**src/rtl/cla_pkg.sv**
```systemverilog
// Shared constants for the pipelined carry-lookahead adder/subtractor:
// default group size, add/sub mode encodings and saturation bounds.
package cla_pkg;

  localparam int CLA_GROUP = 4;

  localparam logic MODE_ADD = 1'b0;
  localparam logic MODE_SUB = 1'b1;

  // Saturation bounds are returned 64 bits wide; callers keep the low WIDTH bits.
  function automatic logic [63:0] sat_max_pos(input int width);
    return (64'd1 << (width - 1)) - 64'd1;
  endfunction

  function automatic logic [63:0] sat_min_neg(input int width);
    return 64'd1 << (width - 1);
  endfunction

endpackage

```
**src/rtl/pipelined_cla_addsub_group.sv**
```systemverilog
// GROUP-bit combinational carry-lookahead group: per-bit sum plus group
// generate/propagate for the slice-level carry chain.
module cla_group
  import cla_pkg::*;
#(
  parameter int GROUP = CLA_GROUP
) (
  input  logic [GROUP-1:0] a,
  input  logic [GROUP-1:0] b,
  input  logic             cin,
  output logic [GROUP-1:0] sum,
  output logic             g,
  output logic             p
);

  logic [GROUP-1:0] gi_s;
  logic [GROUP-1:0] pi_s;
  logic [GROUP-1:0] c_s;
  logic             carry_s;

  assign gi_s = a & b;
  assign pi_s = a | b;

  // in-group carries and group generate
  always_comb begin
    c_s     = {GROUP{1'b0}};
    g       = 1'b0;
    carry_s = cin;
    for (int i = 0; i < GROUP; i++) begin
      c_s[i]  = carry_s;
      carry_s = gi_s[i] | (pi_s[i] & carry_s);
      g       = gi_s[i] | (pi_s[i] & g);
    end
  end

  assign p   = &pi_s;
  assign sum = a ^ b ^ c_s;

endmodule

```
**src/rtl/pipelined_cla_addsub.sv**
```systemverilog
// Pipelined carry-lookahead adder/subtractor: one WIDTH/STAGES slice per stage,
// carry registered between slices, valid/ready handshake with full backpressure.
module pipelined_cla_addsub
  import cla_pkg::*;
#(
  parameter int WIDTH  = 16,
  parameter int STAGES = 2,
  parameter int GROUP  = CLA_GROUP,
  parameter int SAT_EN = 1
) (
  input  logic             clk,
  input  logic             rst,
  input  logic             in_valid,
  output logic             in_ready,
  input  logic [WIDTH-1:0] in_a,
  input  logic [WIDTH-1:0] in_b,
  input  logic             in_sub,
  input  logic             in_sat,
  output logic             out_valid,
  input  logic             out_ready,
  output logic [WIDTH-1:0] out_sum,
  output logic             out_cout,
  output logic             out_ovf
);

  localparam int SLICE = WIDTH / STAGES;
  localparam int NGRP  = SLICE / GROUP;
  localparam int LAST  = STAGES - 1;

  localparam logic [63:0]      MAX_POS_W = sat_max_pos(WIDTH);
  localparam logic [63:0]      MIN_NEG_W = sat_min_neg(WIDTH);
  localparam logic [WIDTH-1:0] MAX_POS   = MAX_POS_W[WIDTH-1:0];
  localparam logic [WIDTH-1:0] MIN_NEG   = MIN_NEG_W[WIDTH-1:0];

  if ((WIDTH % (STAGES * GROUP)) != 0) begin : g_param_check
    $fatal(1, "pipelined_cla_addsub: WIDTH must be a multiple of STAGES*GROUP");
  end

  logic [STAGES-1:0] valid_s;
  logic [STAGES-1:0] adv_s;

  // stage k advances when empty or when its successor advances
  always_comb begin
    adv_s       = {STAGES{1'b0}};
    adv_s[LAST] = !valid_s[LAST] || out_ready;
    for (int i = LAST - 1; i >= 0; i--) begin
      adv_s[i] = !valid_s[i] || adv_s[i+1];
    end
  end

  assign in_ready = adv_s[0];

  for (genvar k = 0; k < STAGES; k++) begin : g_stage
    // Only the operand bits not yet consumed travel down the pipe.
    localparam int HI_W = WIDTH - k * SLICE;

    logic [HI_W-1:0]        a_src_s;
    logic [HI_W-1:0]        b_src_s;
    logic                   cin_s;
    logic                   sat_src_s;
    logic                   vld_src_s;
    logic [SLICE-1:0]       ssum_s;
    logic                   slice_cout_s;
    logic [(k+1)*SLICE-1:0] acc_sum_s;

    if (k == 0) begin : g_head
      assign a_src_s   = in_a;
      assign b_src_s   = (in_sub == MODE_ADD) ? in_b : ~in_b;
      assign cin_s     = (in_sub == MODE_SUB);
      assign sat_src_s = in_sat && (SAT_EN != 0);
      assign vld_src_s = in_valid;
      assign acc_sum_s = ssum_s;
    end else begin : g_body
      assign a_src_s   = g_stage[k-1].g_mid.a_r;
      assign b_src_s   = g_stage[k-1].g_mid.b_r;
      assign cin_s     = g_stage[k-1].g_mid.cy_r;
      assign sat_src_s = g_stage[k-1].g_mid.sat_r;
      assign vld_src_s = g_stage[k-1].g_mid.vld_r;
      assign acc_sum_s = {ssum_s, g_stage[k-1].g_mid.sum_r};
    end

    for (genvar g = 0; g < NGRP; g++) begin : g_grp
      logic grp_cin_s;
      logic gg_s;
      logic gp_s;

      if (g == 0) begin : g_c0
        assign grp_cin_s = cin_s;
      end else begin : g_cn
        assign grp_cin_s = g_grp[g-1].gg_s | (g_grp[g-1].gp_s & g_grp[g-1].grp_cin_s);
      end

      cla_group #(.GROUP(GROUP)) u_grp (
        .a   (a_src_s[g*GROUP +: GROUP]),
        .b   (b_src_s[g*GROUP +: GROUP]),
        .cin (grp_cin_s),
        .sum (ssum_s[g*GROUP +: GROUP]),
        .g   (gg_s),
        .p   (gp_s)
      );
    end

    assign slice_cout_s = g_grp[NGRP-1].gg_s | (g_grp[NGRP-1].gp_s & g_grp[NGRP-1].grp_cin_s);

    if (k < LAST) begin : g_mid
      logic                   vld_r;
      logic                   cy_r;
      logic                   sat_r;
      logic [HI_W-SLICE-1:0]  a_r;
      logic [HI_W-SLICE-1:0]  b_r;
      logic [(k+1)*SLICE-1:0] sum_r;

      // intermediate stage register: finished low slices plus skewed upper operands
      always_ff @(posedge clk or posedge rst) begin
        if (rst) begin
          vld_r <= 1'b0;
          cy_r  <= 1'b0;
          sat_r <= 1'b0;
          a_r   <= {(HI_W-SLICE){1'b0}};
          b_r   <= {(HI_W-SLICE){1'b0}};
          sum_r <= {((k+1)*SLICE){1'b0}};
        end else if (adv_s[k]) begin
          vld_r <= vld_src_s;
          if (vld_src_s) begin
            cy_r  <= slice_cout_s;
            sat_r <= sat_src_s;
            a_r   <= a_src_s[HI_W-1:SLICE];
            b_r   <= b_src_s[HI_W-1:SLICE];
            sum_r <= acc_sum_s;
          end
        end
      end

      assign valid_s[k] = vld_r;
    end else begin : g_tail
      logic             cmsb_s;
      logic             ovf_s;
      logic [WIDTH-1:0] res_s;

      // Carry into the MSB recovered from the MSB sum and its operand bits.
      assign cmsb_s = acc_sum_s[WIDTH-1] ^ a_src_s[HI_W-1] ^ b_src_s[HI_W-1];
      assign ovf_s  = cmsb_s ^ slice_cout_s;

      // clamp toward the sign of A on signed overflow
      always_comb begin
        res_s = acc_sum_s;
        if (sat_src_s && ovf_s) begin
          if (!a_src_s[HI_W-1]) begin
            res_s = MAX_POS;
          end else begin
            res_s = MIN_NEG;
          end
        end else begin
          res_s = acc_sum_s;
        end
      end

      // output register, held while the consumer stalls
      always_ff @(posedge clk or posedge rst) begin
        if (rst) begin
          out_valid <= 1'b0;
          out_sum   <= {WIDTH{1'b0}};
          out_cout  <= 1'b0;
          out_ovf   <= 1'b0;
        end else if (adv_s[k]) begin
          out_valid <= vld_src_s;
          if (vld_src_s) begin
            out_sum  <= res_s;
            out_cout <= slice_cout_s;
            out_ovf  <= ovf_s;
          end
        end
      end

      assign valid_s[k] = out_valid;
    end
  end

endmodule

```
**config.mk**
```make
export PLATFORM = ihp-sg13g2
export DESIGN_NAME = pipelined_cla_addsub
export DESIGN_NICKNAME = d
export VERILOG_FILES = /design/src/rtl/cla_pkg.sv /design/src/rtl/pipelined_cla_addsub_group.sv /design/src/rtl/pipelined_cla_addsub.sv
export SDC_FILE = /design/constraint.sdc
export NUM_CORES = 1
export LEC_CHECK = 0
export ABC_CLOCK_PERIOD_IN_PS = 2200
export BUFFER_PORTS_ARGS = -buffer_cell sg13g2_buf_2
export CORE_UTILIZATION = 51
export DETAILED_ROUTE_END_ITERATION = 10
export PLACE_DENSITY = 0.86
export SLEW_MARGIN = 20
export SYNTH_ARGS = -nofsm -noshare
export SYNTH_HDL_FRONTEND = slang
export SYNTH_HIERARCHICAL = 1
export SYNTH_SLANG_ARGS = --single-unit
```
**constraint.sdc**
```tcl
create_clock -name clk -period 2.2 [get_ports clk]
set_input_delay 0.44 -clock clk [delete_from_list [all_inputs] [get_ports clk]]
set_output_delay 0.44 -clock clk [all_outputs]
set_load 0.02 [all_outputs]
```
==> After elaboration in Yosys (flattened, before gate mapping) <==
Index checks and enable logic that the tools add are counted.
{ "word_totals": {"register_bits": 46, "in_bits": 38, "out_inout_bits": 20} }
{ "classes": {"n_mux": 3, "bitwise": 76, "reduce_logical": 11} }
{ "op_table": {"columns": ["op", "count"], "rows": [
  ["16-bit two-way mux", 3],
  ["4-bit bitwise XOR", 8],
  ["1-bit AND", 28],
  ["1-bit bitwise OR", 28],
  ["4-bit AND", 4],
  ["16-bit inverter", 1],
  ["4-bit bitwise OR", 4],
  ["4-bit AND reduction", 4],
  ["2-bit AND reduction", 2],
  ["1-bit bitwise XOR", 3],
  ["1-bit logical NOT", 2],
  ["1-bit logical OR", 2],
  ["1-bit logical AND", 1]
]} }

==> Longest topological paths before layout <==
Gate-level depths: netlist (run 1).
{ "depth": {"depth_word": 20, "depth_mapped": 15} }

==> By module <==
The synthesis (run 1) kept the hierarchy.
{ "modules_own_cells": {"columns": ["module", "n_inst", "cells_each", "area_per_inst_um2", "seq_area_each_um2"], "rows": [
  ["pipelined_cla_addsub", 1, 183, 3755.2, 2253.5],
  ["cla_group", 4, 37, 384.5, 0.0]
]} }

==> Worst setup path after synthesis (run 1) <==
Ideal clock, no wire load.
{ "synth_timing": {"path_type": "input to register", "start": "input in_sub", "end": "register g_stage[0].g_mid.sum_r[7]", "setup_time_ps": 118, "arrival_ps": 2115, "required_time_ps": 2082, "setup_slack_ps": -33, "stages": 13, "path_cell_list": "buf_1 buf_1 xor2_1 a22oi_1 nor3_1 o21ai_1 a21oi_1 a21o_1 a22oi_1 nand4_1 nand3_1 nor3_2 mux2_1"} }
{ "synth_via": {"elab_chain_cells": 16, "elab_cells_between_ends": 22, "cone_classes": "mux (1); bitwise (20); reduce/logical (1)"} }
{ "synth_lines": {"columns": ["item", "line_no", "rtl"], "rows": [
  ["start, declared", "pipelined_cla_addsub.sv:17", "input logic in_sub,"],
  ["16-bit two-way mux", "pipelined_cla_addsub.sv:68", "assign b_src_s = (in_sub == MODE_ADD) ? in_b : ~in_b;"],
  ["net g_stage[0].b_src_s[0]", "pipelined_cla_addsub.sv:58", "logic [HI_W-1:0] b_src_s;"],
  ["4-bit AND", "pipelined_cla_addsub_group.sv:21", "assign gi_s = a & b;"],
  ["1-bit AND", "pipelined_cla_addsub_group.sv:32", "g = gi_s[i] | (pi_s[i] & g);"],
  ["1-bit bitwise OR", "pipelined_cla_addsub_group.sv:32", null],
  ["1-bit AND", "pipelined_cla_addsub_group.sv:32", null],
  ["1-bit bitwise OR", "pipelined_cla_addsub_group.sv:32", null],
  ["1-bit AND", "pipelined_cla_addsub_group.sv:32", null],
  ["[... 1 more ...]", null, null],
  ["net g_stage[0].g_grp[0].gg_s", "pipelined_cla_addsub.sv:84", "logic gg_s;"],
  ["[... 1 more ...]", null, null],
  ["net g_stage[0].g_grp[1].grp_cin_s", "pipelined_cla_addsub.sv:83", "logic grp_cin_s;"],
  ["1-bit AND", "pipelined_cla_addsub_group.sv:31", "carry_s = gi_s[i] | (pi_s[i] & carry_s);"],
  ["1-bit bitwise OR", "pipelined_cla_addsub_group.sv:31", null],
  ["1-bit AND", "pipelined_cla_addsub_group.sv:31", null],
  ["1-bit bitwise OR", "pipelined_cla_addsub_group.sv:31", null],
  ["1-bit AND", "pipelined_cla_addsub_group.sv:31", null],
  ["1-bit bitwise OR", "pipelined_cla_addsub_group.sv:31", null],
  ["4-bit bitwise XOR", "pipelined_cla_addsub_group.sv:37", "assign sum = a ^ b ^ c_s;"],
  ["net g_stage[0].acc_sum_s[7]", "pipelined_cla_addsub.sv:64", "logic [(k+1)*SLICE-1:0] acc_sum_s;"],
  ["end signal, assigned", "pipelined_cla_addsub.sv:121", "sum_r <= {((k+1)*SLICE){1'b0}};"],
  ["end signal, assigned", "pipelined_cla_addsub.sv:129", "sum_r <= acc_sum_s;"],
  ["end, declared", "pipelined_cla_addsub.sv:111", "logic [(k+1)*SLICE-1:0] sum_r;"]
]} }
The timed path passes the listed nets, and every way through them passes these cells.
A chain may end at the register's enable or synchronous reset.

==> Final worst setup path (run 1) <==
{ "layout_timing": {"start": "register g_stage[0].g_mid.b_r[1]", "end": "register out_sum[2]"} }
{ "layout_via": {"elab_chain_cells": 20, "elab_cells_between_ends": 25, "cone_classes": "mux (1); bitwise (22); reduce/logical (2)"} }
{ "layout_lines": {"columns": ["item", "line_no", "rtl"], "rows": [
  ["start, declared", "pipelined_cla_addsub.sv:110", "logic [HI_W-SLICE-1:0] b_r;"],
  ["start signal, assigned", "pipelined_cla_addsub.sv:120", "b_r <= {(HI_W-SLICE){1'b0}};"],
  ["start signal, assigned", "pipelined_cla_addsub.sv:128", "b_r <= b_src_s[HI_W-1:SLICE];"],
  ["4-bit bitwise OR", "pipelined_cla_addsub_group.sv:22", "assign pi_s = a | b;"],
  ["1-bit AND", "pipelined_cla_addsub_group.sv:32", null],
  ["1-bit bitwise OR *", "pipelined_cla_addsub_group.sv:32", null],
  ["1-bit AND *", "pipelined_cla_addsub_group.sv:32", null],
  ["1-bit bitwise OR *", "pipelined_cla_addsub_group.sv:32", null],
  ["1-bit AND *", "pipelined_cla_addsub_group.sv:32", null],
  ["1-bit bitwise OR *", "pipelined_cla_addsub_group.sv:32", null],
  ["net g_stage[1].g_grp[0].gg_s", "pipelined_cla_addsub.sv:84", null],
  ["[... 1 more ...]", null, null],
  ["net g_stage[1].g_grp[1].grp_cin_s", "pipelined_cla_addsub.sv:83", null],
  ["[... 4 more ...]", null, null],
  ["1-bit AND *", "pipelined_cla_addsub_group.sv:31", null],
  ["1-bit bitwise OR *", "pipelined_cla_addsub_group.sv:31", null],
  ["4-bit bitwise XOR *", "pipelined_cla_addsub_group.sv:37", null],
  ["net g_stage[1].acc_sum_s[15]", "pipelined_cla_addsub.sv:64", null],
  ["1-bit bitwise XOR * (2 in a row)", "pipelined_cla_addsub.sv:141", "assign cmsb_s = acc_sum_s[WIDTH-1] ^ a_src_s[HI_W-1] ^ b_src_s[HI_W-1];"],
  ["1-bit bitwise XOR *", "pipelined_cla_addsub.sv:142", "assign ovf_s = cmsb_s ^ slice_cout_s;"],
  ["1-bit logical AND *", "pipelined_cla_addsub.sv:147", "if (sat_src_s && ovf_s) begin"],
  ["16-bit two-way mux *", "pipelined_cla_addsub.sv:147", null],
  ["end signal, assigned", "pipelined_cla_addsub.sv:162", "out_sum <= {WIDTH{1'b0}};"],
  ["end signal, assigned", "pipelined_cla_addsub.sv:168", "out_sum <= res_s;"],
  ["end, declared", "pipelined_cla_addsub.sv:21", "output logic [WIDTH-1:0] out_sum,"]
]} }
Mark *: on every way through the listed nets, which the timed path passes. The rest lies on a longest branch.

==> results of run 1 <==
## report_power, final
part	total, mW	switching (mW)	internal [mW]
Combinational	1.13	0.602	0.523
Sequential	1.58	0.110	1.47
Clock	0.320	0.168	0.153
## kinds of logic after synthesis
| family | share of synthesized area [%] |
|---|---|
| AOI/OAI and AO/OA | 15.9 |
| buffers and inverters | 5.24 |
| DFF | 42.6 |
| xor gates and xnor gates | 13.4 |
| muxes | 5.83 |
| and+or+nand+nor | 17.0 |
## worst min-delay path, cell delays in order, from the launching register on
cell	delay, ns
dfrbpq_1	0.18
inv_1	0.03
a22oi_1	0.05
## cell usage after synthesis
cell	count	area share, %
buf_8	2	0.89
nand4_1	8	1.6
inv_1	27	2.8
buf_2	2	0.34
mux2_1	17	5.8
nor2_1	14	1.9
a21oi_2	2	0.55
o21ai_1	41	7.0
nand3_1	8	1.4
nand2_1	28	3.8
dlygate4sd1_1	1	0.27
nand3b_1	5	1.2
xor2_1	10	2.7
a21oi_1	11	1.9
nor3_1	8	1.4
and2_1	2	0.34
or3_1	8	1.9
nor2_2	4	0.82
nor3_2	4	1.2
dfrbpq_1	46	43
a21o_1	3	0.72
buf_4	1	0.27
buf_1	5	0.69
xnor2_1	39	11
nand2b_1	3	0.51
a22oi_1	28	5.7
nor4_1	4	0.82
## state kept, by name (all words and copies together), names as in the netlist
name and cells:
out_ovf 1, g_stage.g_mid.sum_r 8, out_cout 1, g_stage.g_mid.a_r 8
g_stage.g_mid.b_r 8, out_sum 16, g_stage.g_mid.sat_r 1, out_valid 1
g_stage.g_mid.vld_r 1, g_stage.g_mid.cy_r 1
## final timing paths
kind | end | cells after the start | slack (ns)
worst max-delay path | out_sum[2] | 14 | 0.09
worst min-delay path | out_sum[1] | 2 | 0.30
worst max register to register | out_sum[2] | 14 | 0.09
worst min register to register | out_sum[1] | 2 | 0.30
max in group asynchronous | g_stage[0].g_mid.b_r[7] | 5 | 1.16
min in group asynchronous | out_sum[2] | 2 | 0.47
## stage by stage
step	hold slack (ns)	setup TNS [ns]	total power, mW	setup WS (ns)
2_1_floorplan	0.274	0	2.30	0.0608
3_3_place_gp	0.286	0	2.58	0.156
3_5_place_dp	0.287	0	2.62	0.0106
4_1_cts	0.299	0	2.94	0.0145
5_1_grt	0.311	-0.410	3.20	-0.0604
6_report	0.301	0	3.02	0.0923
## routing by layer
layer / vias up / share of wire (%) / GRT usage [%]
Metal1: 1403 / - / -
Metal2: 1198 / 52 / 16.3
Metal3: 55 / 45 / 11.3
Metal4: 0 / 2.4 / 0
Metal5: - / 0 / 0
## final cells by class
cell class	count	area [µm²]	area share, %
Timing Repair Buffer	105	909	14.6
Clock buffer	9	131	2.10
Inverter	27	147	2.36
Sequential cell	46	2260	36.3
Multi-Input combinational cell	247	2770	44.5
Clock inverter	2	10.9	0.175
## repair_timing
item / 4_1_cts / 5_1_grt
pin swaps: 1 / 9
gates cloned: 0 / 0
setup buffers: 2 / 16
endpoints found under the setup margin: 4 / 15
resized for setup: 0 / 8
==> impl_results.md, run 1 <==
- Crit-path max FO: 8
- Ys Warns: 7
- Pwr Density: 486 nW/µm²
- GP Congestion: 0.504
- Area of the mapped netlist: 5290 µm²
- Row Count: 26
- Gr usage total: 6.74%
- Most frequent cells in the layout: buf_2 (63), dfrbpq_1 (43), o21ai_1 (41)
- Number of global-route vias before repair: 2604
- Worst Max-Slew Pin Slew: 0.266 ns
- Worst-case clock buffer depth: 2
- Metal3 wire len: 4.26 mm
- Tightest Hold Check Type: reg2reg
- Fmax: 474 MHz
- DP HPWL: 7.23 mm
- #FFs+latches synth: 46
- Starting density of the core: 53.2%
- Cts bufs inserted: 9
- Detail Route Antenna Nets: 0
- Startpoint types: flop
- WP buf/inv: 2
- Clock Sinks: 46
- # setup viols final: 0
- Critical Path AT: 2.20 ns
- Area post-placement: 5920 µm²
- Metal4 wire len: 225 µm
- Root Buffer: buf_4
- Final cell count without fillers: 436
- Largest net degree at the start of global routing: 9
- First-pass GRT wire length: 14.9 mm
- Initial antenna violation count: 0
- Mapped Cells: 331
- Skew final: 0.00503 ns
- Layout Nets: 474
- Tmin final: 2.11 ns
- Worst Path Required: 2.30 ns
- Area Overhead vs Synth: 17.6%
- WL/cell: 21.6 µm
- Crit end category: flop
- LEAKAGE: 270 nW
- Slowest cell on crit path: dfrbpq_2
- Critical path class: reg2reg
- Skew-Pair Late Insertion Delay: 0.23 ns
- Slew margin rel.: 89.4%
- Outcome: finished, final reports clean
- Min-delay src: out_sum[1]
- Critical Path Most Common Cell: a22oi_1
- Diode count: 0
- Wl on Metal2: 4.95 mm
- Hold violation count in the final report: 0
- Hold-fix buffers, CTS: 0
- Worst setup path startpoint: g_stage[0].g_mid.b_r[1]
- Max Cap Viol: 0
- Synth cell types: 27
- CTS tree: done
- H-tree levels: 3
- Placed instance count: 407
- Layout fillers: 520
- Synth Area per Inst: 16.0 µm²
- Via-to-Cell Ratio: 6.09
- Clk slew on worst S/H paths: 0.04 ns
- Well-Tap Cells: 0
- Max incr delay on CP: 0.20 ns
- Die Ht: 137 µm
- VDD IR max: 5.50 mV
- Drt initial violations: 166
- Congestion Overflow GR: 0
- Fin crit share: 95.8%
- Commonest non-fill, non-tap cell in the layout: buf_2
- Die area: 18700 µm²
- Layout Utilization: 62.6%
- Max Transition Viols Final: 0
- Core Footprint: 9950 µm²
- I/O pin count: 58
- Detailed Routing Iterations Pass 1: 4
- Sequential share of the synthesized area: 42.6%
- Die width: 137 µm
- Syn nets: 369
- Reg-to-reg startpoint: g_stage[0].g_mid.b_r[1]
- Final Cell Area: 6230 µm²
- DR vias: 2656
- Drt total wl: 9.43 mm
- Drt drc: 0
- Critical Path, Cell by Cell: a22oi_1 -> nor3_2 -> o21ai_1 -> a21oi_1 -> a21o_1 -> a22oi_1 -> a22oi_1 -> nor3_2 -> xor2_1 -> buf_1 -> xnor2_1 -> a21oi_2 -> buf_2 -> a22oi_1
- Share of layout cells above drive strength 1: 20.2%
- CP top delay family: compound AO/OA/AOI/OAI gates
- PortBufs: 57
- Max-fanout violation count: 0
Note: power is estimated with default switching activity, not from simulation.
==> inputs of run 2 (changes only) <==
--- a/config.mk
+++ b/config.mk
@@ -6,7 +6,7 @@
 export NUM_CORES = 1
 export LEC_CHECK = 0
 export ABC_CLOCK_PERIOD_IN_PS = 2200
-export BUFFER_PORTS_ARGS = -buffer_cell sg13g2_buf_2
+export BUFFER_PORTS_ARGS = -buffer_cell sg13g2_buf_1
 export CORE_UTILIZATION = 51
 export DETAILED_ROUTE_END_ITERATION = 10
 export PLACE_DENSITY = 0.86
==> impl_results.md, run 2 (synthesis gave the netlist of run 1 again) <==
- Multi-input logic area: 2770 µm²
- Logic pwr share: 36.3%
- Die Ht: 137 µm
- Worst Max-Slew Pin Slew: 0.290 ns
- Number of global-route vias before repair: 2632
- Skew-Pair Late Insertion Delay: 0.23 ns
- Max FFs per register: 16
- Diode count: 0
- Fin crit share: 97.2%
- Max Transition Viols Final: 0
- Most frequent cells in the layout: buf_1 (102), dfrbpq_1 (43), o21ai_1 (41)
- Internal power: 2.10 mW
- Share of layout cells above drive strength 1: 5.96%
- Max-fanout violation count: 0
- Slew margin rel.: 88.4%
- Tightest Hold Check Type: reg2reg
- VDD IR max: 6.17 mV
- Metal4 wire len: 471 µm
- Worst Path Required: 2.30 ns
- Congestion Overflow GR: 0
- DP HPWL: 7.48 mm
- Part of the power in registers: 53.0%
- # setup viols final: 0
- Hold depth: 2
- Drt drc: 0
- Min-delay src: out_ovf
- Reg-to-reg startpoint: g_stage[0].g_mid.a_r[1]
- Clock Power Share: 10.7%
- Max Cap Viol: 0
- Layout fillers: 537
- CTS tree: done
- LEAKAGE: 270 nW
- Detailed Routing Iterations Pass 1: 4
- WL/cell: 22.3 µm
- Clk slew on worst S/H paths: 0.04 ns
- Drt total wl: 9.71 mm
- Starting density of the core: 53.2%
- Final cell count without fillers: 436
- PortBufs: 57
- First-pass GRT wire length: 15.3 mm
- Via-to-Cell Ratio: 6.24
- Gr usage total: 6.86%
- I/O pin count: 58
- Placed instance count: 409
- Initial antenna violation count: 0
- GP Congestion: 0.504
- Skew final: 0.00465 ns
- Worst-case clock buffer depth: 2
- Reg2reg setup slack: 0.06 ns
- P_sw: 878 µW
- Fmax: 468 MHz
- Commonest non-fill, non-tap cell in the layout: buf_1
- Critical Path AT: 2.24 ns
- Clock Sinks: 46
- Layout Utilization: 61.5%
- Detail Route Antenna Nets: 0
- Outcome: finished, final reports clean
- Layout Nets: 474
- FF-to-FF End: out_sum[6]
- Hold-fix buffers, CTS: 0
- Wl on Metal2: 4.95 mm
- Row Count: 26
- Crit-path max FO: 8
- Hold violation count in the final report: 0
- Core Footprint: 9950 µm²
- DP Worst Slack: 0.0262 ns
- Startpoint types: flop
- Cts bufs inserted: 9
- Root Buffer: buf_4
- DR vias: 2722
- Largest net degree at the start of global routing: 9
- Pwr Density: 487 nW/µm²
- Die area: 18700 µm²
- Reg with most FFs: out_sum
- Total power draw: 2.98 mW
- Tmin final: 2.14 ns
- Critical path class: reg2reg
- Hold EP: out_ovf
- R2R depth: 16
- H-tree levels: 3
- Worst setup margin: 0.0612 ns
- Die width: 137 µm
- Final Cell Area: 6120 µm²
- Crit end category: flop
- Area Overhead vs Synth: 15.6%
- Drt initial violations: 211
- Area post-placement: 5830 µm²
- Sw frac: 29.4%
- Metal3 wire len: 4.29 mm
- Well-Tap Cells: 0
- Register Area: 2260 µm²
run 2: changes by cell type in the layout (fill, tap and decap cells not counted):
| cell | previous run | this run |
|---|---|---|
| nor4_2 | 0 | 1 |
| nor4_1 | 4 | 3 |
| buf_1 | 40 | 102 |
| nor3_2 | 5 | 4 |
| nor3_1 | 7 | 8 |
| buf_2 | 63 | 1 |
run 2: worst max-delay path, cell delays in order (launching register included):
cell and delay [ns]:
dfrbpq_2 0.22, nor2_2 0.10, nor3_1 0.07, o21ai_1 0.09, a21oi_1 0.08, a21o_1 0.15
a22oi_1 0.19, buf_1 0.13, a22oi_1 0.08, nor3_2 0.14, xor2_1 0.18, xnor2_1 0.12
xnor2_1 0.13, buf_8 0.11, buf_8 0.08, o21ai_1 0.06, a22oi_1 0.08
run 2: stage by stage:
step	setup TNS, ns	hold slack, ns
6_report	0	0.292
2_1_floorplan	0	0.274
5_1_grt	-1.11	0.318
3_3_place_gp	0	0.272
4_1_cts	0	0.295
3_5_place_dp	0	0.283
run 2: timing repair:
item,CTS,global route
endpoints found under the setup margin,0,15
setup buffers,0,16
gates resized for setup,0,7
run 2: worst max-delay path by stage:
| stage | start | cells after the start | end |
|---|---|---|---|
| final | g_stage[0].g_mid.a_r[1] | 16 | out_sum[6] |
| after global placement | g_stage[0].g_mid.a_r[1] | 15 | out_sum[3] |
| after global routing | g_stage[0].g_mid.a_r[1] | 16 | out_sum[1] |
| after CTS | g_stage[0].g_mid.a_r[1] | 16 | out_sum[0] |
| after floorplan | in_sub | 13 | g_stage[0].g_mid.sum_r[7] |
| after detailed placement | g_stage[0].g_mid.a_r[1] | 16 | out_sum[0] |
run 2: layer usage:
| metal | vias to the layer above | part of all wire [%] | GRT usage (%) |
|---|---|---|---|
| Metal1 | 1417 | - | - |
| Metal4 | 0 | 4.9 | 0 |
| Metal5 | - | 0 | 0 |
| Metal3 | 80 | 44 | 10.7 |
| Metal2 | 1225 | 51 | 17.6 |
run 2: final cells by class:
class                           count  share of cell area, %
Multi-Input combinational cell    247                   45.3
Timing Repair Buffer              105                   13.0
Clock buffer                        9                   2.14
Sequential cell                    46                   36.9
Clock inverter                      2                  0.178
Inverter                           27                   2.40
run 2: power groups by stage:
stage | registers [mW] | clock network (mW) | logic [mW]
3_3_place_gp | 1.58 | 0 | 0.954
2_1_floorplan | 1.66 | 0 | 0.636
5_1_grt | 1.60 | 0.354 | 1.19
3_5_place_dp | 1.59 | 0 | 0.986
4_1_cts | 1.58 | 0.325 | 0.992
6_report | 1.58 | 0.320 | 1.08
==> inputs of run 3 (changes only) <==
--- a/config.mk
+++ b/config.mk
@@ -5,11 +5,11 @@
 export SDC_FILE = /design/constraint.sdc
 export NUM_CORES = 1
 export LEC_CHECK = 0
-export ABC_CLOCK_PERIOD_IN_PS = 2200
+export ABC_CLOCK_PERIOD_IN_PS = 2009
 export BUFFER_PORTS_ARGS = -buffer_cell sg13g2_buf_1
-export CORE_UTILIZATION = 51
+export CORE_UTILIZATION = 55
 export DETAILED_ROUTE_END_ITERATION = 10
-export PLACE_DENSITY = 0.86
+export PLACE_DENSITY = 0.88
 export SLEW_MARGIN = 20
 export SYNTH_ARGS = -nofsm -noshare
 export SYNTH_HDL_FRONTEND = slang
==> constraint.sdc (replaced) <==
create_clock -name clk -period 2.01 [get_ports clk]
set_input_delay 0.402 -clock clk [delete_from_list [all_inputs] [get_ports clk]]
set_output_delay 0.402 -clock clk [all_outputs]
set_load 0.02 [all_outputs]
==> impl_results.md, run 3 (synthesis gave the netlist of run 1 again) <==
- Via-to-Cell Ratio: 6.07
- Reg2reg setup slack: -0.14 ns
- Die width: 133 µm
- Layout Utilization: 68.0%
- Clock Sinks: 46
- Worst Max-Slew Pin Slew: 0.279 ns
- Critical Path AT: 2.25 ns
- Logic pwr share: 35.7%
- DP HPWL: 7.64 mm
- Pwr Density: 527 nW/µm²
- Slew margin rel.: 88.9%
- Skew-Pair Late Insertion Delay: 0.23 ns
- Sw frac: 30.3%
- Hold-fix buffers, CTS: 0
- CP top delay family: compound AO/OA/AOI/OAI gates
- Skew final: 0.00628 ns
- Initial antenna violation count: 0
- Internal power: 2.30 mW
- Largest net degree at the start of global routing: 9
- Min-delay src: out_ovf
- Worst setup margin: -0.137 ns
- Startpoint types: flop
- Reg with most FFs: out_sum
- RSZ-0062 raised after global routing: yes
- Row Count: 25
- # setup viols final: 16
- Cts bufs inserted: 9
- Hold violation count in the final report: 0
- Well-Tap Cells: 0
- Drt drc: 0
- Max-fanout violation count: 0
- Layout Nets: 490
- Commonest non-fill, non-tap cell in the layout: buf_1
- VDD IR max: 5.76 mV
- Clk slew on worst S/H paths: 0.04 ns
- Core Footprint: 9210 µm²
- Critical Path, Cell by Cell: a22oi_1 -> nor3_2 -> o21ai_1 -> a21oi_1 -> a21o_1 -> o21ai_1 -> buf_1 -> nand4_1 -> nand2_1 -> nor3_2 -> xor2_1 -> xnor2_1 -> xnor2_1 -> buf_4 -> o21ai_1 -> a22oi_1
- Tmin final: 2.15 ns
- First-pass GRT wire length: 16.2 mm
- Outcome: complete, but fails checks
- Crit end category: flop
- Minimum hold slack: 0.297 ns
- Reg-to-reg startpoint: g_stage[0].g_mid.a_r[1]
- Starting density of the core: 57.5%
- Root Buffer: buf_4
- Number of global-route vias before repair: 2753
- Hold depth: 2
- CTS tree: done
- GP Congestion: 0.525
- LEAKAGE: 218 nW
- Tightest Hold Check Type: reg2reg
- Fin crit share: 107%
- Max FFs per register: 16
- Drt initial violations: 185
- Part of the power in registers: 52.4%
- Critical Path Most Common Cell: o21ai_1
- WP buf/inv: 2
- Diode count: 0
- Slowest cell on crit path: dfrbpq_2
- Failing checks: setup timing
- Detail Route Antenna Nets: 0
- Max incr delay on CP: 0.21 ns
- Gr usage total: 7.85%
- Max Cap Viol: 0
- Hold EP: out_ovf
- WL/cell: 22.3 µm
- Share of layout cells above drive strength 1: 6.78%
- Crit-path max FO: 8
- Area Overhead vs Synth: 18.3%
- Max Transition Viols Final: 0
- Drt total wl: 10.2 mm
- DP Worst Slack: -0.0652 ns
- Congestion Overflow GR: 0
- H-tree levels: 3
- Clock Power Share: 12.0%
- Worst Path Required: 2.11 ns
- I/O pin count: 58
- Most frequent cells in the layout: buf_1 (121), dfrbpq_1 (42), o21ai_1 (41)
- Detailed Routing Iterations Pass 1: 4
- Die area: 17700 µm²
- DR vias: 2775
- Die Ht: 133 µm
- PortBufs: 57
- Fmax: 466 MHz
- R2R depth: 16
- P_sw: 1.00 mW
- Critical path class: reg2reg
- FF-to-FF End: out_sum[6]
- Worst-case clock buffer depth: 2
## run 3: cell types whose count changed in the layout (fill, tap and decap cells not counted)
| cell | delta |
|---|---|
| nor3_1 | -1 |
| dfrbpq_1 | -1 |
| buf_8 | -2 |
| buf_2 | +3 |
| inv_2 | +1 |
| buf_4 | +1 |
| nor3_2 | +1 |
| dfrbpq_2 | +1 |
| buf_1 | +19 |
| inv_1 | -1 |
## run 3: stage by stage
stage	cell area [µm²]	cells	TNS [ns]	power, mW
2_1_floorplan	5320	331	-0.00292	2.52
3_3_place_gp	5890	418	0	2.75
3_5_place_dp	5890	418	-0.569	2.80
4_1_cts	6210	453	0	3.25
5_1_grt	6260	457	-4.20	3.50
6_report	6260	457	-1.62	3.30
## run 3: cell type report
class / instances / area, µm²
clock buffer: 14 / 167
clock inverter: 2 / 10.9
fill: 458 / 2950
inverter: 27 / 149
multi-input combinational: 247 / 2780
sequential: 46 / 2260
timing repair buffer: 121 / 893
## run 3: worst register-to-register path, stage delays in order, from the launching register on
cell	delay, ns
dfrbpq_2	0.21
a22oi_1	0.13
nor3_2	0.06
o21ai_1	0.11
a21oi_1	0.09
a21o_1	0.14
o21ai_1	0.18
buf_1	0.12
nand4_1	0.10
nand2_1	0.07
nor3_2	0.05
xor2_1	0.11
xnor2_1	0.12
xnor2_1	0.19
buf_4	0.18
o21ai_1	0.07
a22oi_1	0.09
## run 3: per-layer routing
metal	track usage (%)	vias up	wire (µm)
Metal1	-	1444	-
Metal2	20.4	1244	5510
Metal3	12.0	85	4270
Metal4	0.0797	2	399
Metal5	0	-	15
## run 3: worst max-delay path by stage
| stage | startpoint | cells past startpoint | end |
|---|---|---|---|
| final | g_stage[0].g_mid.a_r[1] | 16 | out_sum[6] |
| after global routing | g_stage[0].g_mid.b_r[0] | 16 | out_sum[1] |
| after detailed placement | g_stage[0].g_mid.a_r[1] | 14 | out_sum[6] |
| after CTS | g_stage[0].g_mid.a_r[1] | 14 | out_sum[6] |
| after floorplan | g_stage[0].g_mid.b_r[1] | 14 | out_sum[0] |
| after global placement | g_stage[0].g_mid.b_r[1] | 14 | out_sum[0] |
## run 3: repair_timing
| item | CTS | global route |
|---|---|---|
| resized for setup | 2 | 5 |
| pin swaps | 6 | 13 |
| setup buffers | 19 | 6 |
| endpoints found under the setup margin | 14 | 17 |
| endpoints found under the hold margin | 0 | 0 |
## run 3: power by group through the flow
| stage | clock network [mW] | logic (mW) | registers (mW) |
|---|---|---|---|
| 3_3_place_gp | 0 | 1.02 | 1.73 |
| 4_1_cts | 0.400 | 1.12 | 1.73 |
| 5_1_grt | 0.439 | 1.30 | 1.76 |
| 2_1_floorplan | 0 | 0.699 | 1.82 |
| 3_5_place_dp | 0 | 1.06 | 1.74 |
| 6_report | 0.395 | 1.18 | 1.73 |
